**src/rtl/decode_stage_hs_pkg.sv**
```systemverilog
// decode_stage_hs_pkg: opcode/func constants, class codes and the per-instruction decode function.
// Shared by the decode stage top and its testbench-visible interface.
package decode_stage_hs_pkg;

    localparam logic [5:0] OP_R     = 6'h00;
    localparam logic [5:0] OP_J     = 6'h02;
    localparam logic [5:0] OP_JAL   = 6'h03;
    localparam logic [5:0] OP_BEQ   = 6'h04;
    localparam logic [5:0] OP_BNE   = 6'h05;
    localparam logic [5:0] OP_ADDI  = 6'h08;
    localparam logic [5:0] OP_ADDIU = 6'h09;
    localparam logic [5:0] OP_SLTI  = 6'h0A;
    localparam logic [5:0] OP_ANDI  = 6'h0C;
    localparam logic [5:0] OP_ORI   = 6'h0D;
    localparam logic [5:0] OP_XORI  = 6'h0E;
    localparam logic [5:0] OP_LUI   = 6'h0F;
    localparam logic [5:0] OP_LW    = 6'h23;
    localparam logic [5:0] OP_SW    = 6'h2B;
    localparam logic [5:0] FN_JR    = 6'h08;

    typedef enum logic [1:0] {
        CLS_R   = 2'd0,
        CLS_I   = 2'd1,
        CLS_J   = 2'd2,
        CLS_ILL = 2'd3
    } cls_e;

    // Width-independent part of the decoded bundle; imm and pc are appended by the top.
    typedef struct packed {
        logic [5:0]  opcode;
        logic [4:0]  rs;
        logic [4:0]  rt;
        logic [4:0]  rd;
        logic [5:0]  func;
        logic [25:0] jtarget;
        logic [4:0]  wdst;
        logic        wr_en;
        cls_e        cls;
        logic        illegal;
    } dec_t;

    function automatic logic is_zext(input logic [5:0] op);
        return op == OP_ANDI || op == OP_ORI || op == OP_XORI;
    endfunction

    function automatic dec_t decode(input logic [31:0] instr, input logic [4:0] link);
        dec_t d;
        logic [5:0] op;
        logic wr;
        op = instr[31:26];
        d.opcode = op;
        d.rs = instr[25:21];
        d.rt = instr[20:16];
        d.rd = instr[15:11];
        d.func = instr[5:0];
        d.jtarget = instr[25:0];
        d.cls = CLS_ILL;
        wr = 1'b0;
        case (op)
            OP_R: begin
                d.cls = CLS_R;
                wr = instr[5:0] != FN_JR;
            end
            OP_J: d.cls = CLS_J;
            OP_JAL: begin
                d.cls = CLS_J;
                wr = 1'b1;
            end
            OP_BEQ, OP_BNE, OP_SW: d.cls = CLS_I;
            OP_ADDI, OP_ADDIU, OP_SLTI, OP_ANDI, OP_ORI, OP_XORI, OP_LUI, OP_LW: begin
                d.cls = CLS_I;
                wr = 1'b1;
            end
            default: d.cls = CLS_ILL;
        endcase
        d.wdst = op == OP_R ? instr[15:11] : op == OP_JAL ? link : instr[20:16];
        d.illegal = d.cls == CLS_ILL;
        // Register 0 is hard-wired, so a write to it is suppressed here.
        d.wr_en = wr && d.wdst != 5'd0;
        return d;
    endfunction

endpackage

```
**src/rtl/decode_stage_hs_if.sv**
```systemverilog
// decode_stage_hs_if: fetch-side and consumer-side handshake bundle of the decode stage.
// master drives instructions/out_ready/flush; slave is the decode stage.
interface decode_stage_hs_if #(
    parameter int XLEN  = 32,
    parameter int TAG_W = 32
);
    logic             flush;
    logic             in_valid;
    logic             in_ready;
    logic [31:0]      in_instr;
    logic [TAG_W-1:0] in_pc;
    logic             out_valid;
    logic             out_ready;
    logic [5:0]       out_opcode;
    logic [4:0]       out_rs;
    logic [4:0]       out_rt;
    logic [4:0]       out_rd;
    logic [5:0]       out_func;
    logic [25:0]      out_jtarget;
    logic [XLEN-1:0]  out_imm;
    logic [4:0]       out_wdst;
    logic             out_wr_en;
    logic [1:0]       out_class;
    logic             out_illegal;
    logic [TAG_W-1:0] out_pc;

    modport master (
        output flush, in_valid, in_instr, in_pc, out_ready,
        input  in_ready, out_valid, out_opcode, out_rs, out_rt, out_rd, out_func,
               out_jtarget, out_imm, out_wdst, out_wr_en, out_class, out_illegal, out_pc
    );

    modport slave (
        input  flush, in_valid, in_instr, in_pc, out_ready,
        output in_ready, out_valid, out_opcode, out_rs, out_rt, out_rd, out_func,
               out_jtarget, out_imm, out_wdst, out_wr_en, out_class, out_illegal, out_pc
    );
endinterface

```
**src/rtl/decode_skid_buf.sv**
```systemverilog
// decode_skid_buf: generic 2-entry valid/ready register stage (main + skid) of width W.
// in_ready depends only on the skid register and flush, never on out_ready.
module decode_skid_buf #(
    parameter int W = 8
) (
    input  logic         clk,
    input  logic         rst_n,
    input  logic         flush,
    input  logic         in_valid,
    output logic         in_ready,
    input  logic [W-1:0] in_data,
    output logic         out_valid,
    input  logic         out_ready,
    output logic [W-1:0] out_data
);
    logic         main_v_q, main_v_d, skid_v_q, skid_v_d;
    logic [W-1:0] main_q, main_d, skid_q, skid_d;
    logic         push, load_main;

    always_comb begin
        in_ready = !skid_v_q && !flush;
        push = in_valid && in_ready;
        load_main = !main_v_q || out_ready;
        main_v_d = flush ? 1'b0 : load_main ? (skid_v_q || push) : main_v_q;
        main_d = load_main ? (skid_v_q ? skid_q : in_data) : main_q;
        // The skid register only fills when the main register is stuck holding.
        skid_v_d = flush ? 1'b0 : skid_v_q ? !load_main : (push && !load_main);
        skid_d = (!skid_v_q && push && !load_main) ? in_data : skid_q;
    end

    always_ff @(posedge clk or negedge rst_n) begin
        if (!rst_n) begin
            main_v_q <= 1'b0;
            skid_v_q <= 1'b0;
            main_q <= '0;
            skid_q <= '0;
        end else begin
            main_v_q <= main_v_d;
            skid_v_q <= skid_v_d;
            main_q <= main_d;
            skid_q <= skid_d;
        end
    end

    assign out_valid = main_v_q;
    assign out_data = main_q;
endmodule

```
**src/rtl/decode_stage_hs.sv**
```systemverilog
// decode_stage_hs: valid/ready instruction-decode stage (field slicing, imm extension, wdst, illegal).
// Define DECODE_SKID_EN for a 2-entry skid buffer with a registered in_ready.
module decode_stage_hs
    import decode_stage_hs_pkg::*;
#(
    parameter int XLEN     = 32,
    parameter int LINK_REG = 31,
    parameter int TAG_W    = 32
) (
    input logic             clk,
    input logic             rst_n,
    decode_stage_hs_if.slave bus
);
    localparam int W = $bits(dec_t) + XLEN + TAG_W;

    dec_t            dec, o;
    logic [XLEN-1:0] imm;
    logic [W-1:0]    in_bundle, out_bundle;

    always_comb begin
        dec = decode(bus.in_instr, 5'(LINK_REG));
        imm = is_zext(bus.in_instr[31:26]) ? {{(XLEN-16){1'b0}}, bus.in_instr[15:0]}
                                           : {{(XLEN-16){bus.in_instr[15]}}, bus.in_instr[15:0]};
        in_bundle = {dec, imm, bus.in_pc};
    end

`ifdef DECODE_SKID_EN
    decode_skid_buf #(.W(W)) u_buf (
        .clk       (clk),
        .rst_n     (rst_n),
        .flush     (bus.flush),
        .in_valid  (bus.in_valid),
        .in_ready  (bus.in_ready),
        .in_data   (in_bundle),
        .out_valid (bus.out_valid),
        .out_ready (bus.out_ready),
        .out_data  (out_bundle)
    );
`else
    logic         valid_q, valid_d;
    logic [W-1:0] bundle_q, bundle_d;
    logic         push;

    always_comb begin
        bus.in_ready = (!valid_q || bus.out_ready) && !bus.flush;
        push = bus.in_valid && bus.in_ready;
        valid_d = bus.flush ? 1'b0 : push || (valid_q && !bus.out_ready);
        bundle_d = push ? in_bundle : bundle_q;
    end

    always_ff @(posedge clk or negedge rst_n) begin
        if (!rst_n) begin
            valid_q <= 1'b0;
            bundle_q <= '0;
        end else begin
            valid_q <= valid_d;
            bundle_q <= bundle_d;
        end
    end

    assign bus.out_valid = valid_q;
    assign out_bundle = bundle_q;
`endif

    assign {o, bus.out_imm, bus.out_pc} = out_bundle;
    assign bus.out_opcode = o.opcode;
    assign bus.out_rs = o.rs;
    assign bus.out_rt = o.rt;
    assign bus.out_rd = o.rd;
    assign bus.out_func = o.func;
    assign bus.out_jtarget = o.jtarget;
    assign bus.out_wdst = o.wdst;
    assign bus.out_wr_en = o.wr_en;
    assign bus.out_class = o.cls;
    assign bus.out_illegal = o.illegal;
endmodule

```
**src/flat_wrapper.sv**
```systemverilog
// flat-port wrapper written by rule: the top's interface ports become plain ports
module decode_stage_hs_flat import decode_stage_hs_pkg::*;
#(
    parameter int XLEN     = 32,
    parameter int LINK_REG = 31,
    parameter int TAG_W    = 32
)
  (clk, rst_n, bus_flush, bus_in_valid, bus_in_instr, bus_in_pc, bus_out_ready, bus_in_ready, bus_out_valid, bus_out_opcode, bus_out_rs, bus_out_rt, bus_out_rd, bus_out_func, bus_out_jtarget, bus_out_imm, bus_out_wdst, bus_out_wr_en, bus_out_class, bus_out_illegal, bus_out_pc);
  decode_stage_hs_if #(.XLEN(XLEN), .TAG_W(TAG_W)) bus_i ();
  input logic clk;
  input logic rst_n;
  input wire logic [$bits(bus_i.flush)-1:0] bus_flush;
  input wire logic [$bits(bus_i.in_valid)-1:0] bus_in_valid;
  input wire logic [$bits(bus_i.in_instr)-1:0] bus_in_instr;
  input wire logic [$bits(bus_i.in_pc)-1:0] bus_in_pc;
  input wire logic [$bits(bus_i.out_ready)-1:0] bus_out_ready;
  output wire logic [$bits(bus_i.in_ready)-1:0] bus_in_ready;
  output wire logic [$bits(bus_i.out_valid)-1:0] bus_out_valid;
  output wire logic [$bits(bus_i.out_opcode)-1:0] bus_out_opcode;
  output wire logic [$bits(bus_i.out_rs)-1:0] bus_out_rs;
  output wire logic [$bits(bus_i.out_rt)-1:0] bus_out_rt;
  output wire logic [$bits(bus_i.out_rd)-1:0] bus_out_rd;
  output wire logic [$bits(bus_i.out_func)-1:0] bus_out_func;
  output wire logic [$bits(bus_i.out_jtarget)-1:0] bus_out_jtarget;
  output wire logic [$bits(bus_i.out_imm)-1:0] bus_out_imm;
  output wire logic [$bits(bus_i.out_wdst)-1:0] bus_out_wdst;
  output wire logic [$bits(bus_i.out_wr_en)-1:0] bus_out_wr_en;
  output wire logic [$bits(bus_i.out_class)-1:0] bus_out_class;
  output wire logic [$bits(bus_i.out_illegal)-1:0] bus_out_illegal;
  output wire logic [$bits(bus_i.out_pc)-1:0] bus_out_pc;
  assign bus_i.flush = bus_flush;
  assign bus_i.in_valid = bus_in_valid;
  assign bus_i.in_instr = bus_in_instr;
  assign bus_i.in_pc = bus_in_pc;
  assign bus_i.out_ready = bus_out_ready;
  assign bus_in_ready = bus_i.in_ready;
  assign bus_out_valid = bus_i.out_valid;
  assign bus_out_opcode = bus_i.out_opcode;
  assign bus_out_rs = bus_i.out_rs;
  assign bus_out_rt = bus_i.out_rt;
  assign bus_out_rd = bus_i.out_rd;
  assign bus_out_func = bus_i.out_func;
  assign bus_out_jtarget = bus_i.out_jtarget;
  assign bus_out_imm = bus_i.out_imm;
  assign bus_out_wdst = bus_i.out_wdst;
  assign bus_out_wr_en = bus_i.out_wr_en;
  assign bus_out_class = bus_i.out_class;
  assign bus_out_illegal = bus_i.out_illegal;
  assign bus_out_pc = bus_i.out_pc;
  decode_stage_hs #(.XLEN(XLEN), .LINK_REG(LINK_REG), .TAG_W(TAG_W)) u_core (.clk(clk), .rst_n(rst_n), .bus(bus_i));
endmodule
```
**config.mk**
```make
export PLATFORM = ihp-sg13g2
export DESIGN_NAME = decode_stage_hs_flat
export DESIGN_NICKNAME = d
export VERILOG_FILES = /design/src/rtl/decode_stage_hs_pkg.sv /design/src/rtl/decode_stage_hs_if.sv /design/src/rtl/decode_skid_buf.sv /design/src/rtl/decode_stage_hs.sv /design/src/flat_wrapper.sv
export SDC_FILE = /design/constraint.sdc
export NUM_CORES = 1
export LEC_CHECK = 0
export ABC_AREA = 1
export BUFFER_PORTS_ARGS = -buffer_cell sg13g2_buf_2
export CAP_MARGIN = 20
export CORE_MARGIN = 30
export CORE_UTILIZATION = 47
export CTS_BUF_LIST = sg13g2_buf_4
export DETAILED_ROUTE_END_ITERATION = 8
export HOLD_SLACK_MARGIN = 0.12
export PLACE_DENSITY = 0.94
export SETUP_SLACK_MARGIN = 0.2
export SYNTH_ARGS = -nofsm -noshare
export SYNTH_HDL_FRONTEND = slang
export SYNTH_HIERARCHICAL = 1
export SYNTH_SLANG_ARGS = --single-unit
```
**constraint.sdc**
```tcl
create_clock -name clk -period 1.4 [get_ports clk]
set_clock_uncertainty 0.1 [all_clocks]
set_input_delay 0.07 -clock clk [delete_from_list [all_inputs] [get_ports clk]]
set_output_delay 0.07 -clock clk [all_outputs]
set_load 0.03 [all_outputs]
```
==> flow_summary.json, run 1 <==
{
  "required_ns": 1.46,
  "synth_flop_cell": "dfrbpq_1",
  "coreArea_mm2": 0.0124,
  "critical_path_class": "input pin to register",
  "dieArea_mm2": 0.0300,
  "yosysMostFrequentCell": "dfrbpq_1",
  "cts.sinks": 75,
  "port_buffers": 196,
  "syn_avg_cell_area_um2": 19.8,
  "setup_viol": 0,
  "die_x_um": 173,
  "rsz0062_at_grt": "true",
  "grt_overflow": 0,
  "n_antenna_cell": 0,
  "initial_core_util_pct": 48.8,
  "numCtsBuffers": 17,
  "yosysWarnings": 4,
  "io_pins": 197,
  "critPathLaunchType": "input pin",
  "syn_inst": 305,
  "hold_viol": 0,
  "ys_types": 18,
  "htreeDepth": 4,
  "cts_max_path_buffers": 2,
  "power_density_mw_per_mm2": 651,
  "clk_pin_slew_ns": 0.05,
  "period_minus_slack_ns": 1.26,
  "yosys_register_bits": 75,
  "drv_cap": 0,
  "dr.first_iter.drc_count": 156,
  "layout-drive-gt1-share_pct": 40.5,
  "p_total_mw": 5.93,
  "nWellTaps": 0,
  "row_count": 29,
  "violations": "max-fanout violations",
  "worstSetupEndpointType": "register",
  "synth_area_mm2": 0.00604,
  "fin_nets": 637,
  "synth_nets": 374,
  "grt_max_degree": 17,
  "gp_congestion": 0.636,
  "viasPerCell": 5.57,
  "p_leak_nw": 296,
  "postRouteAntennaNets": 0,
  "drv_fanout": 1,
  "hold_ws_ns": 0.158,
  "synth_top_area_cell": "dfrbpq_1",
  "crit_arrival_ns": 1.33,
  "dpl.hpwl_mm": 14.7,
  "cts_tree": "done",
  "wl_per_cell_um": 34.8,
  "pre_cts_ws_ns": 0.173,
  "grt_pass1_vias": 3255,
  "worst_slew_pin_slew_ns": 0.375,
  "worst_slack_ns": 0.139,
  "wl_mm": 19.9,
  "track_usage_pct": 8.68,
  "antenna_found_initial": 0,
  "drv_slew": 0,
  "synthToLayoutAreaGrowth_pct": 50.9,
  "peakVddDrop_mv": 12.7,
  "finalCritPeriodShare_pct": 90.1,
  "firstDrtPassIters": 4,
  "vias": 3179,
  "clock_latency_ns": 0.28,
  "fin_tns_setup_ns": 0,
  "die_h_um": 173,
  "ys_top_cells_by_area": "dfrbpq_1 61%, mux2_1 15%, buf_1 6.6%, nand2_1 4.3%, o21ai_1 2.6%",
  "seq_area_frac_synth_pct": 60.9,
  "status": "finished, violations left",
  "slew_headroom_pct": 85.1,
  "root_buffer": "buf_4",
  "route.detailed.drc": 0,
  "post-route-util_pct": 73.7,
  "yosysTopAreaCellShare_pct": 60.9,
  "max_freq_ghz": 0.793,
  "grt_first_pass_wirelength_mm": 28.1,
  "cp_max_fo": 6,
  "yosys-top-cells-count": "75 x dfrbpq_1, 55 x buf_1, 51 x mux2_1",
  "hp-class": "input pin to asynchronous set/reset pin"
}
-- state kept, by name, indices dropped and copies added, names as in the netlist --
name                  count
u_core/bus.out_valid      1
u_core/bundle_q          74
-- critical path, stage by stage --
cell,delay (ns)
buf_2,0.06
dlygate4sd3_1,0.40
nand4_1,0.35
nand2_1,0.15
nand2_1,0.11
nand2_2,0.04
nor2b_1,0.03
nand2_1,0.03
nand2_1,0.05
nand2_1,0.03
-- kinds of logic after synthesis --
kind of cell           share of synthesized area [%]
buffers and inverters                           10.3
flip-flops                                      60.9
AND/OR/NAND/NOR                                 8.99
multiplexers                                    15.7
AO/OA/AOI/OAI                                   4.15
-- layout make-up --
cell class / instances / area (µm²)
Clock buffer: 17 / 247
Clock inverter: 5 / 27.2
Fill cell: 489 / 3250
Inverter: 20 / 109
Multi-Input combinational cell: 147 / 1750
Sequential cell: 75 / 3670
Timing Repair Buffer: 307 / 3310
-- repair_timing --
action	in CTS	in global routing
endpoints found under the setup margin	1	39
pin swaps	0	1
resized for setup	1	6
endpoints found under the hold margin	85	0
setup buffers	0	1
hold buffers	76	0
-- per-stage QoR --
| step | instance area [µm²] | cells |
|---|---|---|
| 4_1_cts | 9090 | 570 |
| 3_3_place_gp | 7560 | 471 |
| 2_1_floorplan | 6040 | 305 |
| 5_1_grt | 9110 | 571 |
| 3_5_place_dp | 7570 | 472 |
| 6_report | 9110 | 571 |
-- power breakdown --
group / internal, mW / switching, mW
logic: 0.638 / 0.951
registers: 3.27 / 0.149
clock network: 0.452 / 0.468
total: 4.36 / 1.57
-- per-layer routing --
| layer | vias to the layer above | part of all wire [%] | track usage [%] | routed length, µm |
|---|---|---|---|---|
| Metal5 | - | 0 | 0 | 0 |
| Metal1 | 1538 | - | - | - |
| Metal2 | 1529 | 55 | 22.8 | 10900 |
| Metal3 | 112 | 41 | 12.8 | 8200 |
| Metal4 | 0 | 3.7 | 0.189 | 731 |
-- final timing paths --
kind	from	endpoint	slack (ns)	depth (start not counted)
setup / recovery	bus_in_instr[27]	u_core/bundle_q[67]	0.14	10
hold / removal	rst_n	u_core/bundle_q[66]	0.16	2
setup reg to reg	u_core/bus.out_valid	u_core/bundle_q[3]	0.25	5
hold reg to reg	u_core/bundle_q[67]	u_core/bundle_q[67]	0.20	2
max in group asynchronous	rst_n	u_core/bundle_q[9]	0.25	5
min in group clk	bus_out_ready	u_core/bundle_q[63]	0.17	7
-- cell usage in the layout, fill, tap and decap left out --
master,n
buf_2,203
dlygate4sd3_1,76
dfrbpq_1,75
mux2_1,51
nand2_1,35
inv_1,25
buf_1,25
buf_4,20
o21ai_1,17
nor2_1,14
a21oi_1,6
nor2b_1,5
nand4_1,4
nand2_2,3
nor2_2,3
a22oi_1,3
nand3_1,3
a21oi_2,1
mux2_2,1
nor3_1,1
No activity file was read; power rests on OpenSTA's default activity.
==> run 2, diff against run 1 <==
CORE_UTILIZATION = 43   (was 47)
PLACE_DENSITY = 0.91   (was 0.94)
clock period = 1.1 ns   (was 1.4 ns; I/O delays follow)
==> flow_summary.json, run 2 (synthesized netlist as in run 1, its figures left out) <==
{
  "status": "finished, violations left",
  "violations": "negative hold slack, max-fanout violations",
  "antenna_found_initial": 0,
  "worst-path-buf-inv": 3,
  "port_buffers": 196,
  "slowest_stage": "dfrbpq_2",
  "worstHoldStart": "bus_flush",
  "r2r_cells": 6,
  "drv_fanout": 1,
  "rsz0062_at_grt": "true",
  "fin_nets": 639,
  "dpl.hpwl_mm": 14.5,
  "numCtsBuffers": 17,
  "wl_mm": 19.9,
  "largest_reg_flops": 74,
  "register_area_mm2": 0.00368,
  "viasPerCell": 5.26,
  "max_stage_delay_ns": 0.19,
  "final_common_cell": "buf_2",
  "max_freq_ghz": 1.02,
  "grt_first_pass_wirelength_mm": 26.6,
  "period_minus_slack_ns": 0.978,
  "synthToLayoutAreaGrowth_pct": 65.8,
  "critPathLaunchType": "register",
  "grt_max_degree": 17,
  "clk_pin_slew_ns": 0.04,
  "die_h_um": 178,
  "p_total_mw": 7.93,
  "drv_slew": 0,
  "regMostFlops": "u_core/bundle_q",
  "route.detailed.drc": 0,
  "die_x_um": 178,
  "worstSetupEndpointType": "register",
  "setup_viol": 0,
  "required_ns": 1.17,
  "holdPathStages": 2,
  "crit_chain": "a21oi_2 -> nand2_2 -> buf_4 -> buf_8 -> buf_16 -> mux2_1",
  "final_cell_mix": "192 x buf_2, 73 x dfrbpq_1, 65 x dlygate4sd3_1",
  "critPathTopFamily": "buffers and inverters",
  "row_count": 31,
  "clock_latency_ns": 0.28,
  "crit_arrival_ns": 1.04,
  "critical_path_class": "register to register",
  "dieArea_mm2": 0.0319,
  "vias": 3068,
  "post-route-util_pct": 72.3,
  "htreeDepth": 4,
  "worst_slew_pin_slew_ns": 0.199,
  "reg2reg_slack_ns": 0.12,
  "cp_max_fo": 7,
  "worst_slack_ns": 0.122,
  "reg2reg_to": "u_core/bundle_q[118]",
  "nWellTaps": 0,
  "grt_overflow": 0,
  "grt_pass1_vias": 3190,
  "cts_max_path_buffers": 2,
  "hold_viol": 3,
  "coreArea_mm2": 0.0138,
  "dp_cells": 478,
  "root_buffer": "buf_4",
  "hp-class": "input pin to register",
  "io_pins": 197,
  "hold_ws_ns": -0.190,
  "track_usage_pct": 7.90,
  "placed_area_mm2": 0.00773,
  "cts.sinks": 75,
  "finalCritPeriodShare_pct": 88.9,
  "min_to": "u_core/bus.out_valid",
  "pre_cts_ws_ns": -0.0278,
  "peakVddDrop_mv": 11.7,
  "gp_congestion": 0.609,
  "wl_per_cell_um": 34.0,
  "power_density_mw_per_mm2": 792,
  "n_antenna_cell": 0,
  "p_leak_nw": 359,
  "initial_core_util_pct": 43.6,
  "fillers": 539,
  "slew_headroom_pct": 92.1,
  "design_area_mm2": 0.0100,
  "fin_cells": 583,
  "drv_cap": 0,
  "r2r_start": "u_core/bus.out_valid",
  "multi_input_area_mm2": 0.00176,
  "dr.first_iter.drc_count": 111,
  "cts_tree": "done",
  "postRouteAntennaNets": 0,
  "firstDrtPassIters": 4,
  "layout-drive-gt1-share_pct": 44.8
}
## run 2: cell count changes in the layout (fill, tap and decap cells not counted), sizes merged
cell and change:
buf +13, inv +10, dlygate4sd3 -11
## run 2: how the worst max path moves through the flow
stage                                     from                   end  slack (ns)  cells past startpoint
final                     u_core/bus.out_valid  u_core/bundle_q[118]        0.12                      6
after global routing      u_core/bus.out_valid  u_core/bundle_q[118]        0.07                      6
after CTS                 u_core/bus.out_valid   u_core/bundle_q[72]        0.13                      5
after detailed placement      bus_in_instr[29]   u_core/bundle_q[67]       -0.03                     13
after global placement        bus_in_instr[29]   u_core/bundle_q[67]        0.07                     13
after floorplan           u_core/bus.out_valid   u_core/bundle_q[72]        0.07                      5
## run 2: stage by stage
stage	hold WS, ns	TNS (ns)
4_1_cts	-0.203	0
3_3_place_gp	0.0904	0
2_1_floorplan	0.0108	0
5_1_grt	-0.225	0
3_5_place_dp	0.101	-0.0278
6_report	-0.190	0
## run 2: layer usage
metal / wire length [µm] / vias up / part of all wire [%] / GRT usage [%]
Metal3: 8650 / 52 / 44 / 12.1
Metal5: 0 / - / 0 / 0
Metal4: 331 / 0 / 1.7 / 0
Metal2: 10900 / 1448 / 55 / 20.4
Metal1: - / 1568 / - / -
## run 2: area by class of cell
| type | instances | share of cell area (%) |
|---|---|---|
| flip-flops and latches | 75 | 36.7 |
| repair buffers | 309 | 41.3 |
| clock inverters | 15 | 0.816 |
| multi-input cells | 147 | 17.6 |
| clock buffers | 17 | 2.47 |
| inverters | 20 | 1.14 |
## run 2: timing repair
| action | in CTS | in global routing |
|---|---|---|
| endpoints found under the setup margin | 80 | 85 |
| setup buffers | 6 | 2 |
| pin swaps | 3 | 3 |
| hold buffers | 63 | 2 |
| endpoints found under the hold margin | 91 | 9 |
| gates resized for setup | 54 | 29 |
## run 2: worst register-to-register path, stage by stage, from the launching register on
cell and delay [ns]:
dfrbpq_2 0.19, a21oi_2 0.07, nand2_2 0.09, buf_4 0.10, buf_8 0.09, buf_16 0.08, mux2_1 0.14
## run 2: report_power, final
| group | switching (mW) | internal [mW] |
|---|---|---|
| sequential | 0.187 | 4.16 |
| clock | 0.640 | 0.603 |
| combinational | 1.26 | 1.07 |
| total | 2.09 | 5.83 |
==> run 3, diff against run 2 <==
ABC_CLOCK_PERIOD_IN_PS = 900   (was not set)
CTS_CLUSTER_DIAMETER = 60   (was not set)
clock period = 0.9 ns   (was 1.1 ns; I/O delays follow)
==> flow_summary.json, run 3 (synthesized netlist as in run 1, its figures left out) <==
{
  "seqPwrFrac_pct": 47.0,
  "drv_cap": 0,
  "metal3_length_mm": 12.3,
  "grt_max_degree": 17,
  "period_minus_slack_ns": 1.07,
  "firstDrtPassIters": 5,
  "grt_overflow": 0,
  "hold_viol": 0,
  "numCtsBuffers": 17,
  "reg2reg_slack_ns": -0.15,
  "slew_headroom_pct": 92.0,
  "root_buffer": "buf_4",
  "critPathTopFamily": "simple AND/OR/NAND/NOR gates",
  "status": "finished, violations left",
  "wl_mm": 31.9,
  "grt_pass1_vias": 3909,
  "cts_tree": "done",
  "gp_congestion": 0.611,
  "min_to": "u_core/bundle_q[112]",
  "holdPathStages": 4,
  "layout-drive-gt1-share_pct": 54.4,
  "placed_area_mm2": 0.00799,
  "multi_input_area_mm2": 0.00186,
  "track_usage_pct": 10.9,
  "power_density_mw_per_mm2": 907,
  "coreArea_mm2": 0.0138,
  "antenna_found_initial": 0,
  "reg2reg_to": "u_core/bundle_q[13]",
  "setup_viol": 112,
  "peakVddDrop_mv": 10.3,
  "regMostFlops": "u_core/bundle_q",
  "vias": 4402,
  "cp_max_fo": 5,
  "wl_per_cell_um": 45.4,
  "io_pins": 197,
  "slowest_stage": "a21oi_1",
  "p_total_mw": 12.0,
  "hold_ws_ns": 0.0935,
  "highest_layer": "Metal5",
  "max_stage_delay_ns": 0.20,
  "p_int_mw": 8.71,
  "dp_cells": 506,
  "worst-path-buf-inv": 2,
  "r2r_cells": 7,
  "crit_cells": 10,
  "worst_slack_ns": -0.173,
  "cts_max_path_buffers": 2,
  "row_count": 31,
  "drv_fanout": 1,
  "initial_core_util_pct": 43.6,
  "rsz0062_at_grt": "true",
  "n_antenna_cell": 0,
  "fin_nets": 768,
  "die_x_um": 178,
  "dr.first_iter.drc_count": 366,
  "r2r_start": "u_core/bus.out_valid",
  "dpl.hpwl_mm": 14.7,
  "fin_cells": 702,
  "max_freq_ghz": 0.932,
  "die_h_um": 178,
  "port_buffers": 196,
  "violations": "max-fanout violations, negative setup slack",
  "drt-metal2-wl_mm": 16.2,
  "critPathLaunchType": "input pin",
  "p_leak_nw": 273,
  "grt_first_pass_wirelength_mm": 36.1,
  "final_common_cell": "buf_8",
  "comb_power_share_pct": 39.4,
  "synthToLayoutAreaGrowth_pct": 120,
  "crit_arrival_ns": 1.16,
  "final_cell_mix": "134 x buf_8, 117 x buf_1, 84 x buf_2",
  "finalCritPeriodShare_pct": 119,
  "register_area_mm2": 0.00381,
  "route.detailed.drc": 0,
  "htreeDepth": 4,
  "p_sw_share_pct": 27.7,
  "clock_latency_ns": 0.29,
  "design_area_mm2": 0.0133,
  "hp-class": "input pin to register",
  "clock_power_share_pct": 13.6,
  "postRouteAntennaNets": 0,
  "worst_slew_pin_slew_ns": 0.200,
  "critical_path_class": "input pin to register",
  "wl_metal4_mm": 3.39,
  "worstHoldStart": "bus_in_instr[18]",
  "power.switching_mw": 3.33,
  "largest_reg_flops": 74,
  "nWellTaps": 0,
  "worstSetupEndpointType": "register",
  "crit_chain": "buf_2 -> nor2_2 -> buf_2 -> nand3_1 -> a21oi_1 -> nor2b_1 -> nor2b_1 -> nor2_2 -> nand2_2 -> nand2_2",
  "viasPerCell": 6.27,
  "drv_slew": 0,
  "fillers": 188,
  "clk_pin_slew_ns": 0.06,
  "dieArea_mm2": 0.0319,
  "cts.sinks": 75,
  "required_ns": 0.99
}
[run 3: changes by cell type in the layout (fill, tap and decap cells not counted), moves of 6 or more]
| cell | delta |
|---|---|
| buf_8 | +114 |
| buf_4 | +6 |
| nor2_2 | +7 |
| buf_1 | +103 |
| buf_2 | -108 |
| nand2_1 | -12 |
| buf_16 | +11 |
| dfrbpq_2 | +72 |
| nor2_1 | -7 |
| inv_1 | -10 |
| dfrbpq_1 | -72 |
| nand2_2 | +12 |
[run 3: timing repair]
item                                   in CTS  in global routing
setup buffers                              63                 41
hold buffers                               66                  5
endpoints found under the hold margin      95                 26
setup endpoints to repair                 202                264
resized for setup                         390                 55
pin swaps                                  12                  9
[run 3: worst max path at each step]
| stage | end | startpoint |
|---|---|---|
| floorplan | u_core/bundle_q[72] | u_core/bus.out_valid |
| global placement | u_core/bundle_q[67] | bus_in_instr[31] |
| detailed placement | u_core/bundle_q[105] | u_core/bus.out_valid |
| CTS | u_core/bundle_q[123] | u_core/bus.out_valid |
| global route | u_core/bundle_q[122] | u_core/bus.out_valid |
| finish | u_core/bundle_q[67] | bus_in_instr[31] |
[run 3: through the flow]
step / setup slack [ns] / TNS [ns] / utilization [%]
6_report: -0.173 / -8.07 / 96.0
5_1_grt: -0.182 / -11.29 / 96.0
2_1_floorplan: -0.128 / -8.02 / -
3_5_place_dp: -0.243 / -3.94 / 57.7
3_3_place_gp: -0.0901 / -1.06 / 57.7
4_1_cts: -0.119 / -4.49 / 91.1
[run 3: final cells by class]
type | instances | share of cell area [%]
clock buffer | 17 | 1.86
clock inverter | 5 | 0.205
inverter | 20 | 0.915
multi-input combinational | 147 | 14.0
sequential | 75 | 28.7
timing repair buffer | 438 | 54.3
[run 3: power groups by stage]
stage / combinational [mW] / clock [mW] / sequential, mW
after floorplan: 0.896 / 0 / 5.80
after global placement: 2.29 / 0 / 5.32
after detailed placement: 2.33 / 0 / 5.35
after CTS: 4.24 / 1.47 / 5.58
after global routing: 4.90 / 1.76 / 5.69
final: 4.75 / 1.63 / 5.66
[run 3: worst min-delay path, stage by stage]
cell and delay [ns]:
buf_2 0.06, inv_1 0.04, dlygate4sd2_1 0.22, o21ai_1 0.09
[run 3: layer usage]
layer | GRT usage [%] | vias up
Metal4 | 0.466 | 4
Metal3 | 15.5 | 353
Metal1 | - | 1804
Metal2 | 29.4 | 2241
Metal5 | 0 | -
